==> config.mk <==
export PLATFORM = asap7
export DESIGN_NAME = uart_rx_frame_sampler
export DESIGN_NICKNAME = d
export VERILOG_FILES = /design/src/rtl/uart_rx_frame_sampler.sv
export SDC_FILE = /design/constraint.sdc
export NUM_CORES = 1
export LEC_CHECK = 0
export BUFFER_PORTS_ARGS = -buffer_cell BUFx2_ASAP7_75t_R
export CAP_MARGIN = 5
export CORE_UTILIZATION = 35
export CORNER = BC
export CTS_BUF_LIST = BUFx2_ASAP7_75t_R BUFx4_ASAP7_75t_R BUFx8_ASAP7_75t_R
export DETAILED_ROUTE_END_ITERATION = 16
export MAX_ROUTING_LAYER = M5
export PLACE_DENSITY = 0.52
export SYNTH_ARGS = -nofsm -noshare
export SYNTH_HDL_FRONTEND = slang
export SYNTH_SLANG_ARGS = --single-unit
==> constraint.sdc <==
# times in ps, capacitances in fF
create_clock -name clk -period 250 [get_ports clk]
set_input_delay 62.5 -clock clk [delete_from_list [all_inputs] [get_ports clk]]
set_output_delay 62.5 -clock clk [all_outputs]
set_load 3 [all_outputs]
==> src/rtl/uart_rx_frame_sampler.sv <==
// UART receive frame sampler: oversamples the filtered RX line, takes a 2-of-3
// vote around mid-bit and assembles a configurable frame with error status.
module uart_rx_frame_sampler #(
  parameter int OVS       = 16,
  parameter int DATA_BITS = 9
) (
  input  logic                 clk,
  input  logic                 rst_n,
  input  logic                 tick_os,
  input  logic                 rx_filtered,
  input  logic                 falling_edge,
  input  logic [3:0]           cfg_data_bits,
  input  logic                 cfg_parity_en,
  input  logic                 cfg_parity_odd,
  input  logic                 cfg_stop2,
  output logic                 start_detected,
  output logic                 bit_valid,
  output logic                 bit_sample,
  output logic [3:0]           bit_index,
  output logic [DATA_BITS-1:0] rx_data,
  output logic                 rx_valid,
  output logic                 parity_err,
  output logic                 frame_err,
  output logic                 break_det,
  output logic                 busy
);

  localparam int TW = $clog2(OVS);
  localparam int M  = OVS / 2;
  localparam logic [TW-1:0] TICK_LO   = TW'(M - 1);
  localparam logic [TW-1:0] TICK_MID  = TW'(M);
  localparam logic [TW-1:0] TICK_HI   = TW'(M + 1);
  localparam logic [TW-1:0] TICK_LAST = TW'(OVS - 1);
  localparam logic [3:0]    MAX_BITS  = 4'(DATA_BITS);

  typedef enum logic [2:0] {IDLE, START, DATA, PARITY, STOP1, STOP2} state_t;

  state_t        state_q, state_d;
  logic [TW-1:0] tick_cnt;
  logic          samp_lo, samp_mid;
  logic [3:0]    bit_cnt, nbits_q, nbits_cfg;
  logic          par_en_q, par_odd_q, stop2_q;
  logic          all_zero_q;
  logic          active, vote_tick, wrap, vote, last_bit, final_stop;

  assign active     = (state_q != IDLE);
  assign busy       = active;
  assign vote_tick  = active && tick_os && (tick_cnt == TICK_HI);
  assign wrap       = active && tick_os && (tick_cnt == TICK_LAST);
  assign vote       = (samp_lo & samp_mid) | (samp_lo & rx_filtered) | (samp_mid & rx_filtered);
  assign last_bit   = (bit_cnt == nbits_q - 4'd1);
  assign final_stop = (state_q == STOP2) || ((state_q == STOP1) && !stop2_q);

  always_comb begin
    // NOTE: give every combinational output a default before any branch, or a latch is inferred.
    nbits_cfg = cfg_data_bits;
    if (cfg_data_bits < 4'd5)          nbits_cfg = 4'd5;
    else if (cfg_data_bits > MAX_BITS) nbits_cfg = MAX_BITS;
  end

  always_comb begin
    state_d = state_q;
    unique case (state_q)
      IDLE:    if (falling_edge) state_d = START;
      START:   if (vote_tick && vote) state_d = IDLE;
               else if (wrap)         state_d = DATA;
      DATA:    if (wrap && last_bit) state_d = par_en_q ? PARITY : STOP1;
      PARITY:  if (wrap) state_d = STOP1;
      // The final stop bit releases the FSM at its vote, not at the wrap,
      // so a following start edge is caught with maximum resync margin.
      STOP1:   if (vote_tick && final_stop) state_d = IDLE;
               else if (wrap)               state_d = STOP2;
      STOP2:   if (vote_tick) state_d = IDLE;
      default: state_d = IDLE;
    endcase
  end

  // NOTE: reset is synchronous here, so rst_n lives inside the clocked branch, not the sensitivity list.
  always_ff @(posedge clk) begin
    if (!rst_n) state_q <= IDLE;
    else        state_q <= state_d;
  end

  // NOTE: registers are updated with non-blocking assignments so every read sees the pre-edge value.
  always_ff @(posedge clk) begin
    if (!rst_n) begin
      tick_cnt       <= '0;
      samp_lo        <= 1'b0;
      samp_mid       <= 1'b0;
      bit_cnt        <= '0;
      nbits_q        <= '0;
      par_en_q       <= 1'b0;
      par_odd_q      <= 1'b0;
      stop2_q        <= 1'b0;
      all_zero_q     <= 1'b0;
      start_detected <= 1'b0;
      bit_valid      <= 1'b0;
      bit_sample     <= 1'b0;
      bit_index      <= '0;
      rx_data        <= '0;
      rx_valid       <= 1'b0;
      parity_err     <= 1'b0;
      frame_err      <= 1'b0;
      break_det      <= 1'b0;
    end else begin
      start_detected <= 1'b0;
      bit_valid      <= 1'b0;
      rx_valid       <= 1'b0;

      if (!active) begin
        if (falling_edge) begin
          tick_cnt  <= '0;
          bit_cnt   <= '0;
          nbits_q   <= nbits_cfg;
          par_en_q  <= cfg_parity_en;
          par_odd_q <= cfg_parity_odd;
          stop2_q   <= cfg_stop2;
        end
      end else if (tick_os) begin
        tick_cnt <= (tick_cnt == TICK_LAST) ? '0 : tick_cnt + 1'b1;
        if (tick_cnt == TICK_LO)  samp_lo  <= rx_filtered;
        if (tick_cnt == TICK_MID) samp_mid <= rx_filtered;

        if (vote_tick) begin
          unique case (state_q)
            START: if (!vote) begin
              start_detected <= 1'b1;
              rx_data        <= '0;
              parity_err     <= 1'b0;
              frame_err      <= 1'b0;
              break_det      <= 1'b0;
              all_zero_q     <= 1'b1;
            end
            DATA: begin
              bit_valid  <= 1'b1;
              bit_sample <= vote;
              bit_index  <= bit_cnt;
              rx_data    <= rx_data | ({{(DATA_BITS-1){1'b0}}, vote} << bit_cnt);
              all_zero_q <= all_zero_q & ~vote;
            end
            PARITY: begin
              parity_err <= (^rx_data) ^ vote ^ par_odd_q;
              all_zero_q <= all_zero_q & ~vote;
            end
            STOP1, STOP2: begin
              if (!vote) frame_err <= 1'b1;
              all_zero_q <= all_zero_q & ~vote;
              if (final_stop) begin
                rx_valid  <= 1'b1;
                break_det <= all_zero_q & ~vote;
              end
            end
            default: ;
          endcase
        end

        if (wrap && state_q == DATA) bit_cnt <= last_bit ? 4'd0 : bit_cnt + 4'd1;
      end
    end
  end

endmodule

==> results of run 1 <==
area by class of cell:
cell class / instances / area, um2 / area share [%]
Clock buffer: 6 / 0.4374 / 1.152
Multi-Input combinational cell: 170 / 18.17 / 47.85
Clock inverter: 2 / 0.1166 / 0.3072
Sequential cell: 41 / 11.96 / 31.49
Inverter: 45 / 2.041 / 5.376
Tap cell: 70 / 2.041 / 5.376
Timing Repair Buffer: 42 / 3.208 / 8.449
state kept, by name, indices dropped and copies added, names as in the netlist:
signal,cells
frame_err,1
tick_cnt,4
par_odd_q,1
parity_err,1
samp_lo,1
state_q,3
nbits_q,4
stop2_q,1
rx_valid,1
break_det,1
bit_cnt,4
par_en_q,1
bit_valid,1
all_zero_q,1
rx_data,9
bit_index,4
start_detected,1
samp_mid,1
bit_sample,1
power breakdown:
group          internal [uW]  total (uW)  switching [uW]
Clock                   35.0         118            83.3
Combinational            127         275             148
Sequential               280         300            19.4
Total                    442         693             251
how the worst min path moves through the flow:
stage / from / to / depth (start not counted)
after floorplan: frame_err$_SDFFE_PN0P_ / frame_err$_SDFFE_PN0P_ / 1
after detailed placement: frame_err$_SDFFE_PN0P_ / frame_err$_SDFFE_PN0P_ / 1
after global placement: frame_err$_SDFFE_PN0P_ / frame_err$_SDFFE_PN0P_ / 1
after CTS: frame_err$_SDFFE_PN0P_ / frame_err$_SDFFE_PN0P_ / 1
final: frame_err$_SDFFE_PN0P_ / frame_err$_SDFFE_PN0P_ / 1
after global routing: cfg_parity_en / par_en_q$_SDFFE_PN0P_ / 2
kinds of logic after synthesis:
group,share of synthesized area (%)
xor gates and xnor gates,7.266
and+or+nand+nor,24.39
AOI/OAI and AO/OA,22.41
buffers and inverters,9.027
adders and majority gates,0.7926
DFF,36.11
layer usage:
layer	wire, um	track usage, %	up-vias
M1	-	-	978
M7	0	-	-
M3	278	10.69	78
M2	294	14.39	1227
M4	33	1.764	16
M5	16	1.613	0
M6	0	-	0
cells in the final DEF, fill, tap and decap left out:
cell type / instances
OR5x1: 3
AOI22x1: 1
XOR2x2: 3
OA211x2: 19
AND2x2: 10
OA21x2: 13
OR4x1: 5
NAND2x1: 16
NOR3x1: 2
XNOR2x2: 12
BUFx3: 10
OA22x2: 1
AND3x2: 1
DFFHQNx1: 41
AND4x1: 3
OR3x1: 7
INVx6: 1
AOI211x1: 1
AND5x2: 1
AND5x1: 2
NOR2x1: 14
AND3x1: 19
MAJx2: 2
OR2x2: 1
OR3x2: 1
BUFx2: 38
AO21x1: 15
INVx1: 44
AO32x1: 1
OAI21x1: 2
INVx2: 2
AOI21x1: 15
metrics by stage:
step | instances | utilization [%] | area (um2) | total power [uW]
5_1_grt | 376 | 41.56 | 37.97 | 719.4
6_report | 376 | 41.56 | 37.97 | 693.1
2_1_floorplan | 267 | - | 33.11 | 555.1
3_3_place_gp | 368 | 40.96 | 37.41 | 585.6
3_5_place_dp | 368 | 40.96 | 37.41 | 585.0
4_1_cts | 376 | 41.56 | 37.97 | 697.4
cells in the mapped netlist, types with 2 or more instances:
cell,count
XOR2x2,3
DFFHQNx1,41
INVx1,44
OA211x2,19
NOR2x1,14
AND3x1,19
NOR3x1,2
AO21x1,15
AND4x1,3
OR3x1,7
OR5x1,3
AND5x1,2
AND2x2,10
MAJx2,2
OA21x2,13
OAI21x1,2
BUFx2,9
NAND2x1,16
XNOR2x2,12
OR4x1,5
BUFx6f,2
AOI21x1,15
==> results.sh, run 1 <==
export IMPL_yosysUniqueCellTypes=31
export IMPL_endpoint="busy"
export IMPL_status="complete, no violations"
export IMPL_worst_pin_slew_ps=82.96
export IMPL_die_h_um=11.73
export IMPL_die_w_um=11.73
export IMPL_fillers=487
export IMPL_synth_top_area_share_pct=36.11
export IMPL_grt_pass1_wl_mm=1.031
export IMPL_drv_cap=0
export IMPL_globalRouteOverflowTotal=0
export IMPL_start_kind="register"
export IMPL_cp_arrival_ps=153
export IMPL_worstSkewPairLatency_ps=41
export IMPL_clk_pin_slew_ps=27
export IMPL_core_area_um2=91.34
export IMPL_whs_ps=37.37
export IMPL_wl_per_cell_um=1.657
export IMPL_die_area_um2=137.5
export IMPL_worst_setup_path_type="register to primary output"
export IMPL_drive_above_1_share_pct=37.58
export IMPL_worstSetupPathDepth=3
export IMPL_p_leak_uw=0.02499
export IMPL_start_util_pct=36.25
export IMPL_crit_fanout=10
export IMPL_skew_ps=4.991
export IMPL_hp_class="register to register"
export IMPL_timing_fmax_ghz=4.636
export IMPL_drt_iter0_drc=52
export IMPL_finalMaxSlewViolations=0
export IMPL_reg2reg_from="state_q[1]$_SDFFE_PN0P_"
export IMPL_pin_count=33
export IMPL_clock_path_buffers=2
export IMPL_regToRegSetupSlack_ps=36
export IMPL_track_usage_pct=7.584
export IMPL_synthesis_area_um2=33.11
export IMPL_tritoncts="built"
export IMPL_crit_chain="AND3x2 > INVx6 > BUFx2"
export IMPL_finalWirelength_um=623
export IMPL_slowest_stage="DFFHQNx1"
export IMPL_hold_violations=0
export IMPL_r2r_end="rx_data[0]$_SDFFE_PN0P_"
export IMPL_syn_num_nets=279
export IMPL_cts_buffers=5
export IMPL_grt_pass1_vias=2153
export IMPL_ir_drop_mv=3.946
export IMPL_min_period_ps=215.7
export IMPL_dp_final_hpwl_um=479
export IMPL_synth_area_leader_cell="DFFHQNx1"
export IMPL_place_ws_ps=18.77
export IMPL_root_buffer="BUFx2"
export IMPL_dr_pass1_iters=3
export IMPL_critPathBufInv=2
export IMPL_ys_dominant_reg_cell="DFFHQNx1"
export IMPL_ys_seq_area_share_pct=36.11
export IMPL_tns_ps=0
export IMPL_netlist_instances=267
export IMPL_synth_seq_cells=41
export IMPL_period_share_pct=86.28
export IMPL_numPortBuffers=32
export IMPL_place_congestion=0.5665
export IMPL_routed_via_density=6.114
export IMPL_rsz0062_at_grt="no"
export IMPL_crit_required_ps=188
export IMPL_detail_route_antenna_nets=0
export IMPL_cp_end_kind="primary output"
export IMPL_drc=0
export IMPL_fin_ws_ps=34.29
export IMPL_syn_to_final_growth_pct=14.66
export IMPL_synthTopCellsByArea="DFFHQNx1, OA211x2, INVx1, XNOR2x2, AOI21x1"
export IMPL_slew_headroom_pct=74.08
export IMPL_clock_sinks=41
export IMPL_grt_max_degree=33
export IMPL_ys_warnings_count=1
export IMPL_nets=317
export IMPL_power_density_nw_per_um2=18260
export IMPL_max_stage_delay_ps=43
export IMPL_async_reset_ff_share_pct=0
export IMPL_crit_family="flip-flops"
export IMPL_reg2regPathDepth=7
export IMPL_cts_setup_buffers=0
export IMPL_cts_hold_buffers=0
export IMPL_cts_htree_levels=2
export IMPL_cts_resized=0
export IMPL_antennaDiodeCount=0
export IMPL_via_count=2299
export IMPL_cp_startpoint="state_q[1]$_SDFFE_PN0P_"
export IMPL_avgSynthCellArea_um2=0.1240
export IMPL_setup_violations=0
export IMPL_rows=35
(Power assumes the default switching activity.)
==> run 2, diff against run 1 <==
==> constraint.sdc (replaced) <==
# times in ps, capacitances in fF
create_clock -name clk -period 260 [get_ports clk]
set_input_delay 65 -clock clk [delete_from_list [all_inputs] [get_ports clk]]
set_output_delay 65 -clock clk [all_outputs]
set_load 3 [all_outputs]
==> run 2 against run 1 <==
  * Via count grew 1.3%
  * Worst setup slack gained 4.4 ps
  * First-iteration DRC count shrank 25%
  * Sequential share of layout area grew 0.085 points
==> results.sh, run 2 (synthesized netlist as in run 1, its figures left out) <==
export IMPL_status="complete, no violations"
export IMPL_skew_ps=3.782
export IMPL_dr_pass1_iters=3
export IMPL_via_count=2329
export IMPL_clk_pin_slew_ps=32
export IMPL_finish_utilization_pct=41.45
export IMPL_setup_violations=0
export IMPL_power_density_nw_per_um2=17870
export IMPL_min_period_ps=221.3
export IMPL_worst_pin_slew_ps=86.33
export IMPL_wl_per_cell_um=1.658
export IMPL_routed_via_density=6.227
export IMPL_die_area_um2=137.5
export IMPL_drv_cap=0
export IMPL_grt_pass1_wl_mm=1.018
export IMPL_worst_setup_path_type="register to primary output"
export IMPL_cts_setup_buffers=0
export IMPL_place_congestion=0.5824
export IMPL_rsz0062_at_grt="no"
export IMPL_cp_arrival_ps=156
export IMPL_drive_above_1_share_pct=37.17
export IMPL_die_h_um=11.73
export IMPL_finalWirelength_um=620
export IMPL_cts_hold_buffers=0
export IMPL_clock_sinks=41
export IMPL_core_area_um2=91.34
export IMPL_clock_path_buffers=2
export IMPL_layout_common_cells="INVx1, DFFHQNx1, BUFx2"
export IMPL_nets=315
export IMPL_pin_count=33
export IMPL_crit_required_ps=195
export IMPL_tns_ps=0
export IMPL_top_register="rx_data"
export IMPL_cp_startpoint="state_q[2]$_SDFFE_PN0P_"
export IMPL_fillers=514
export IMPL_regToRegSetupSlack_ps=46
export IMPL_antennaDiodeCount=0
export IMPL_track_usage_pct=7.500
export IMPL_cts_buffers=5
export IMPL_largest_register_ffs=9
export IMPL_cts_htree_levels=2
export IMPL_hold_violations=0
export IMPL_slew_headroom_pct=73.02
export IMPL_numPortBuffers=32
export IMPL_rows=35
export IMPL_root_buffer="BUFx2"
export IMPL_place_ws_ps=25.91
export IMPL_timing_fmax_ghz=4.519
export IMPL_grt_max_degree=33
export IMPL_syn_to_final_growth_pct=14.36
export IMPL_start_util_pct=36.25
export IMPL_r2r_end="state_q[0]$_SDFFE_PN0P_"
export IMPL_fin_ws_ps=38.71
export IMPL_wl_m3_um=278
export IMPL_tritoncts="built"
export IMPL_grt_pass1_vias=2150
export IMPL_final_common_cell="INVx1"
export IMPL_drc=0
export IMPL_drt_iter0_drc=39
export IMPL_finalMaxSlewViolations=0
export IMPL_reg2reg_from="state_q[1]$_SDFFE_PN0P_"
export IMPL_start_kind="register"
export IMPL_die_w_um=11.73
export IMPL_worstSkewPairLatency_ps=42
export IMPL_cts_resized=0
export IMPL_dr_max_layer_used="M5"
export IMPL_detail_route_antenna_nets=0
export IMPL_globalRouteOverflowTotal=0
export IMPL_crit_fanout=10
export IMPL_dp_final_hpwl_um=474.7
export IMPL_hp_class="register to register"
export IMPL_p_leak_uw=0.02484
export IMPL_wirelength_m2_um=289
export IMPL_period_share_pct=85.11
export IMPL_wl_m4_um=35
export IMPL_endpoint="busy"
export IMPL_reg2regPathDepth=7
export IMPL_ir_drop_mv=3.246
export IMPL_cp_end_kind="primary output"
==> run 2: cell types whose count changed in the layout (fill, tap and decap cells not counted) <==
cell	delta
INVx6	+1
INVx3	+2
BUFx3	-2
INVx2	-2
BUFx2	-1
==> run 2: area by class of cell <==
| class | count | area (um2) | share of cell area (%) |
|---|---|---|---|
| clock buffers | 5 | 0.3645 | 0.9626 |
| clock inverters | 3 | 0.2624 | 0.6931 |
| inverters | 45 | 2.041 | 5.391 |
| multi-input cells | 170 | 18.17 | 47.98 |
| flip-flops and latches | 41 | 11.96 | 31.57 |
| well taps | 70 | 2.041 | 5.391 |
| repair buffers | 40 | 3.033 | 8.009 |
==> run 2: worst min path at each step <==
stage	cells past startpoint	from	end	slack, ps
4_1_cts	1	frame_err$_SDFFE_PN0P_	frame_err$_SDFFE_PN0P_	38
3_5_place_dp	1	frame_err$_SDFFE_PN0P_	frame_err$_SDFFE_PN0P_	37
5_1_grt	2	cfg_stop2	stop2_q$_SDFFE_PN0P_	38
6_report	1	frame_err$_SDFFE_PN0P_	frame_err$_SDFFE_PN0P_	38
3_3_place_gp	1	frame_err$_SDFFE_PN0P_	frame_err$_SDFFE_PN0P_	37
2_1_floorplan	1	frame_err$_SDFFE_PN0P_	frame_err$_SDFFE_PN0P_	35
==> run 2: worst max-delay path, cell delays in order, from the launching register on <==
cell and delay [ps]:
DFFHQNx1 44, AND3x2 38, INVx6 10, BUFx2 19
==> run 2: per-stage QoR <==
stage / hold slack (ps) / power [uW] / std cells / instance area [um2]
floorplan: 35.34 / 533.8 / 267 / 33.11
global placement: 36.63 / 560.6 / 366 / 37.24
detailed placement: 36.96 / 559.8 / 366 / 37.24
CTS: 38.44 / 680.4 / 374 / 37.86
global route: 38.08 / 700.5 / 374 / 37.86
finish: 37.75 / 676.8 / 374 / 37.86
==> run 2: report_power, final <==
group | internal [uW] | switching (uW) | total (uW)
logic | 120 | 143 | 262
registers | 270 | 18.7 | 288
clock network | 34.8 | 91.1 | 126
==> run 2: metal layers <==
metal  global-route usage (%)  up-vias
M7                          -        -
M4                      1.499       21
M5                      1.917        0
M6                          -        0
M1                          -      974
M2                      14.15     1237
M3                      10.57       97
==> run 3, diff against run 2 <==
--- a/config.mk
+++ b/config.mk
@@ -7,12 +7,12 @@
 export LEC_CHECK = 0
 export BUFFER_PORTS_ARGS = -buffer_cell BUFx2_ASAP7_75t_R
 export CAP_MARGIN = 5
-export CORE_UTILIZATION = 35
+export CORE_UTILIZATION = 30
 export CORNER = BC
 export CTS_BUF_LIST = BUFx2_ASAP7_75t_R BUFx4_ASAP7_75t_R BUFx8_ASAP7_75t_R
 export DETAILED_ROUTE_END_ITERATION = 16
 export MAX_ROUTING_LAYER = M5
-export PLACE_DENSITY = 0.52
+export PLACE_DENSITY = 0.46
 export SYNTH_ARGS = -nofsm -noshare
 export SYNTH_HDL_FRONTEND = slang
 export SYNTH_SLANG_ARGS = --single-unit
==> run 3 against run 2 <==
  * Routed wire length is 4.7% higher
  * Power is 1.7% lower
  * Via count is 2.1% lower
  * Largest power group unchanged
  * Utilization is 6.1 points lower
  * Largest cell class unchanged
  * Sequential share of layout area is 0.085 points lower
  * Sequential cell count stayed put
  * Combinational power hardly changed
  * Cell area is 0.27% higher
==> results.sh, run 3 (synthesized netlist as in run 1, its figures left out) <==
export IMPL_status="complete, no violations"
export IMPL_cp_startpoint="state_q[1]$_SDFFE_PN0P_"
export IMPL_grt_pass1_wl_mm=1.059
export IMPL_drive_above_1_share_pct=37.17
export IMPL_final_common_cell="INVx1"
export IMPL_layout_common_cells="INVx1, DFFHQNx1, BUFx2"
export IMPL_cts_htree_levels=2
export IMPL_drv_cap=0
export IMPL_clock_path_buffers=2
export IMPL_rsz0062_at_grt="no"
export IMPL_finish_utilization_pct=35.32
export IMPL_r2r_end="state_q[0]$_SDFFE_PN0P_"
export IMPL_globalRouteOverflowTotal=0
export IMPL_die_w_um=12.51
export IMPL_cp_end_kind="primary output"
export IMPL_wirelength_m2_um=305
export IMPL_hold_violations=0
export IMPL_wl_m4_um=47
export IMPL_tritoncts="built"
export IMPL_hold_start="frame_err$_SDFFE_PN0P_"
export IMPL_place_congestion=0.5953
export IMPL_worst_setup_path_type="register to primary output"
export IMPL_reg2regPathDepth=7
export IMPL_tns_ps=0
export IMPL_min_period_ps=220.7
export IMPL_setup_violations=0
export IMPL_finalMaxSlewViolations=0
export IMPL_via_count=2280
export IMPL_worst_pin_slew_ps=86.62
export IMPL_drc=0
export IMPL_hp_class="register to register"
export IMPL_cts_buffers=5
export IMPL_cts_setup_buffers=0
export IMPL_timing_fmax_ghz=4.531
export IMPL_endpoint="busy"
export IMPL_period_share_pct=84.88
export IMPL_dr_max_layer_used="M5"
export IMPL_clock_sinks=41
export IMPL_syn_to_final_growth_pct=14.66
export IMPL_pin_count=33
export IMPL_cts_resized=0
export IMPL_die_h_um=12.51
export IMPL_core_area_um2=107.5
export IMPL_fin_ws_ps=39.31
export IMPL_fin_area_um2=37.97
export IMPL_root_buffer="BUFx2"
export IMPL_rows=38
export IMPL_dp_final_hpwl_um=504.2
export IMPL_slew_headroom_pct=72.93
export IMPL_start_util_pct=30.81
export IMPL_routed_via_density=6.000
export IMPL_drt_iter0_drc=50
export IMPL_nets=315
export IMPL_power_density_nw_per_um2=17520
export IMPL_skew_ps=4.391
export IMPL_numPortBuffers=32
export IMPL_grt_pass1_vias=2234
export IMPL_antennaDiodeCount=0
export IMPL_reg2reg_from="state_q[1]$_SDFFE_PN0P_"
export IMPL_ir_drop_mv=2.854
export IMPL_regToRegSetupSlack_ps=44
export IMPL_worstSkewPairLatency_ps=40
export IMPL_detail_route_antenna_nets=0
export IMPL_largest_register_ffs=9
export IMPL_wl_m3_um=279
export IMPL_finalWirelength_um=649
export IMPL_cp_arrival_ps=156
export IMPL_place_ws_ps=26.20
export IMPL_top_register="rx_data"
export IMPL_cts_hold_buffers=0
export IMPL_dr_pass1_iters=3
export IMPL_start_kind="register"
export IMPL_crit_required_ps=195
export IMPL_crit_fanout=10
export IMPL_wl_per_cell_um=1.708
export IMPL_track_usage_pct=6.925
export IMPL_grt_max_degree=33
export IMPL_die_area_um2=156.4
export IMPL_clk_pin_slew_ps=29
export IMPL_p_leak_uw=0.02475
export IMPL_dpl_cell_area_um2=37.41
==> run 3: where the power goes <==
part	leakage [uW]	internal, uW	switching [uW]	total, uW
registers	0.00673	270	19.3	289
clock network	0.000326	33.6	80.4	114
logic	0.0177	120	142	262
total	0.0248	423	242	665
==> run 3: metrics by stage <==
step	hold slack, ps	cells	total power, uW
2_1_floorplan	35.34	267	533.8
3_3_place_gp	36.55	372	562.7
3_5_place_dp	37.20	372	561.4
4_1_cts	38.56	380	670.8
5_1_grt	40.00	380	690.1
6_report	37.96	380	665.2
==> run 3: worst min path at each step <==
stage	endpoint	cells after the start
final	frame_err$_SDFFE_PN0P_	1
after global routing	stop2_q$_SDFFE_PN0P_	2
after CTS	frame_err$_SDFFE_PN0P_	1
after detailed placement	frame_err$_SDFFE_PN0P_	1
after global placement	frame_err$_SDFFE_PN0P_	1
after floorplan	frame_err$_SDFFE_PN0P_	1
==> run 3: critical path, stage by stage (launching register included) <==
cell,delay (ps)
DFFHQNx1,44
AND3x2,38
INVx6,10
BUFx2,19
==> run 3: layout make-up <==
cell class,count,area [um2]
clock buffers,6,0.4374
repair buffers,40,3.033
fillers,564,69.52
inverters,45,2.041
well taps,76,2.216
multi-input cells,170,18.17
clock inverters,2,0.1166
flip-flops and latches,41,11.96
==> run 3: layer usage <==
metal  vias up  global-route usage [%]
M3          82                   9.652
M5           0                   1.239
M1         974                       -
M6           0                       -
M2        1207                   13.32
M7           -                       -
M4          17                   1.875
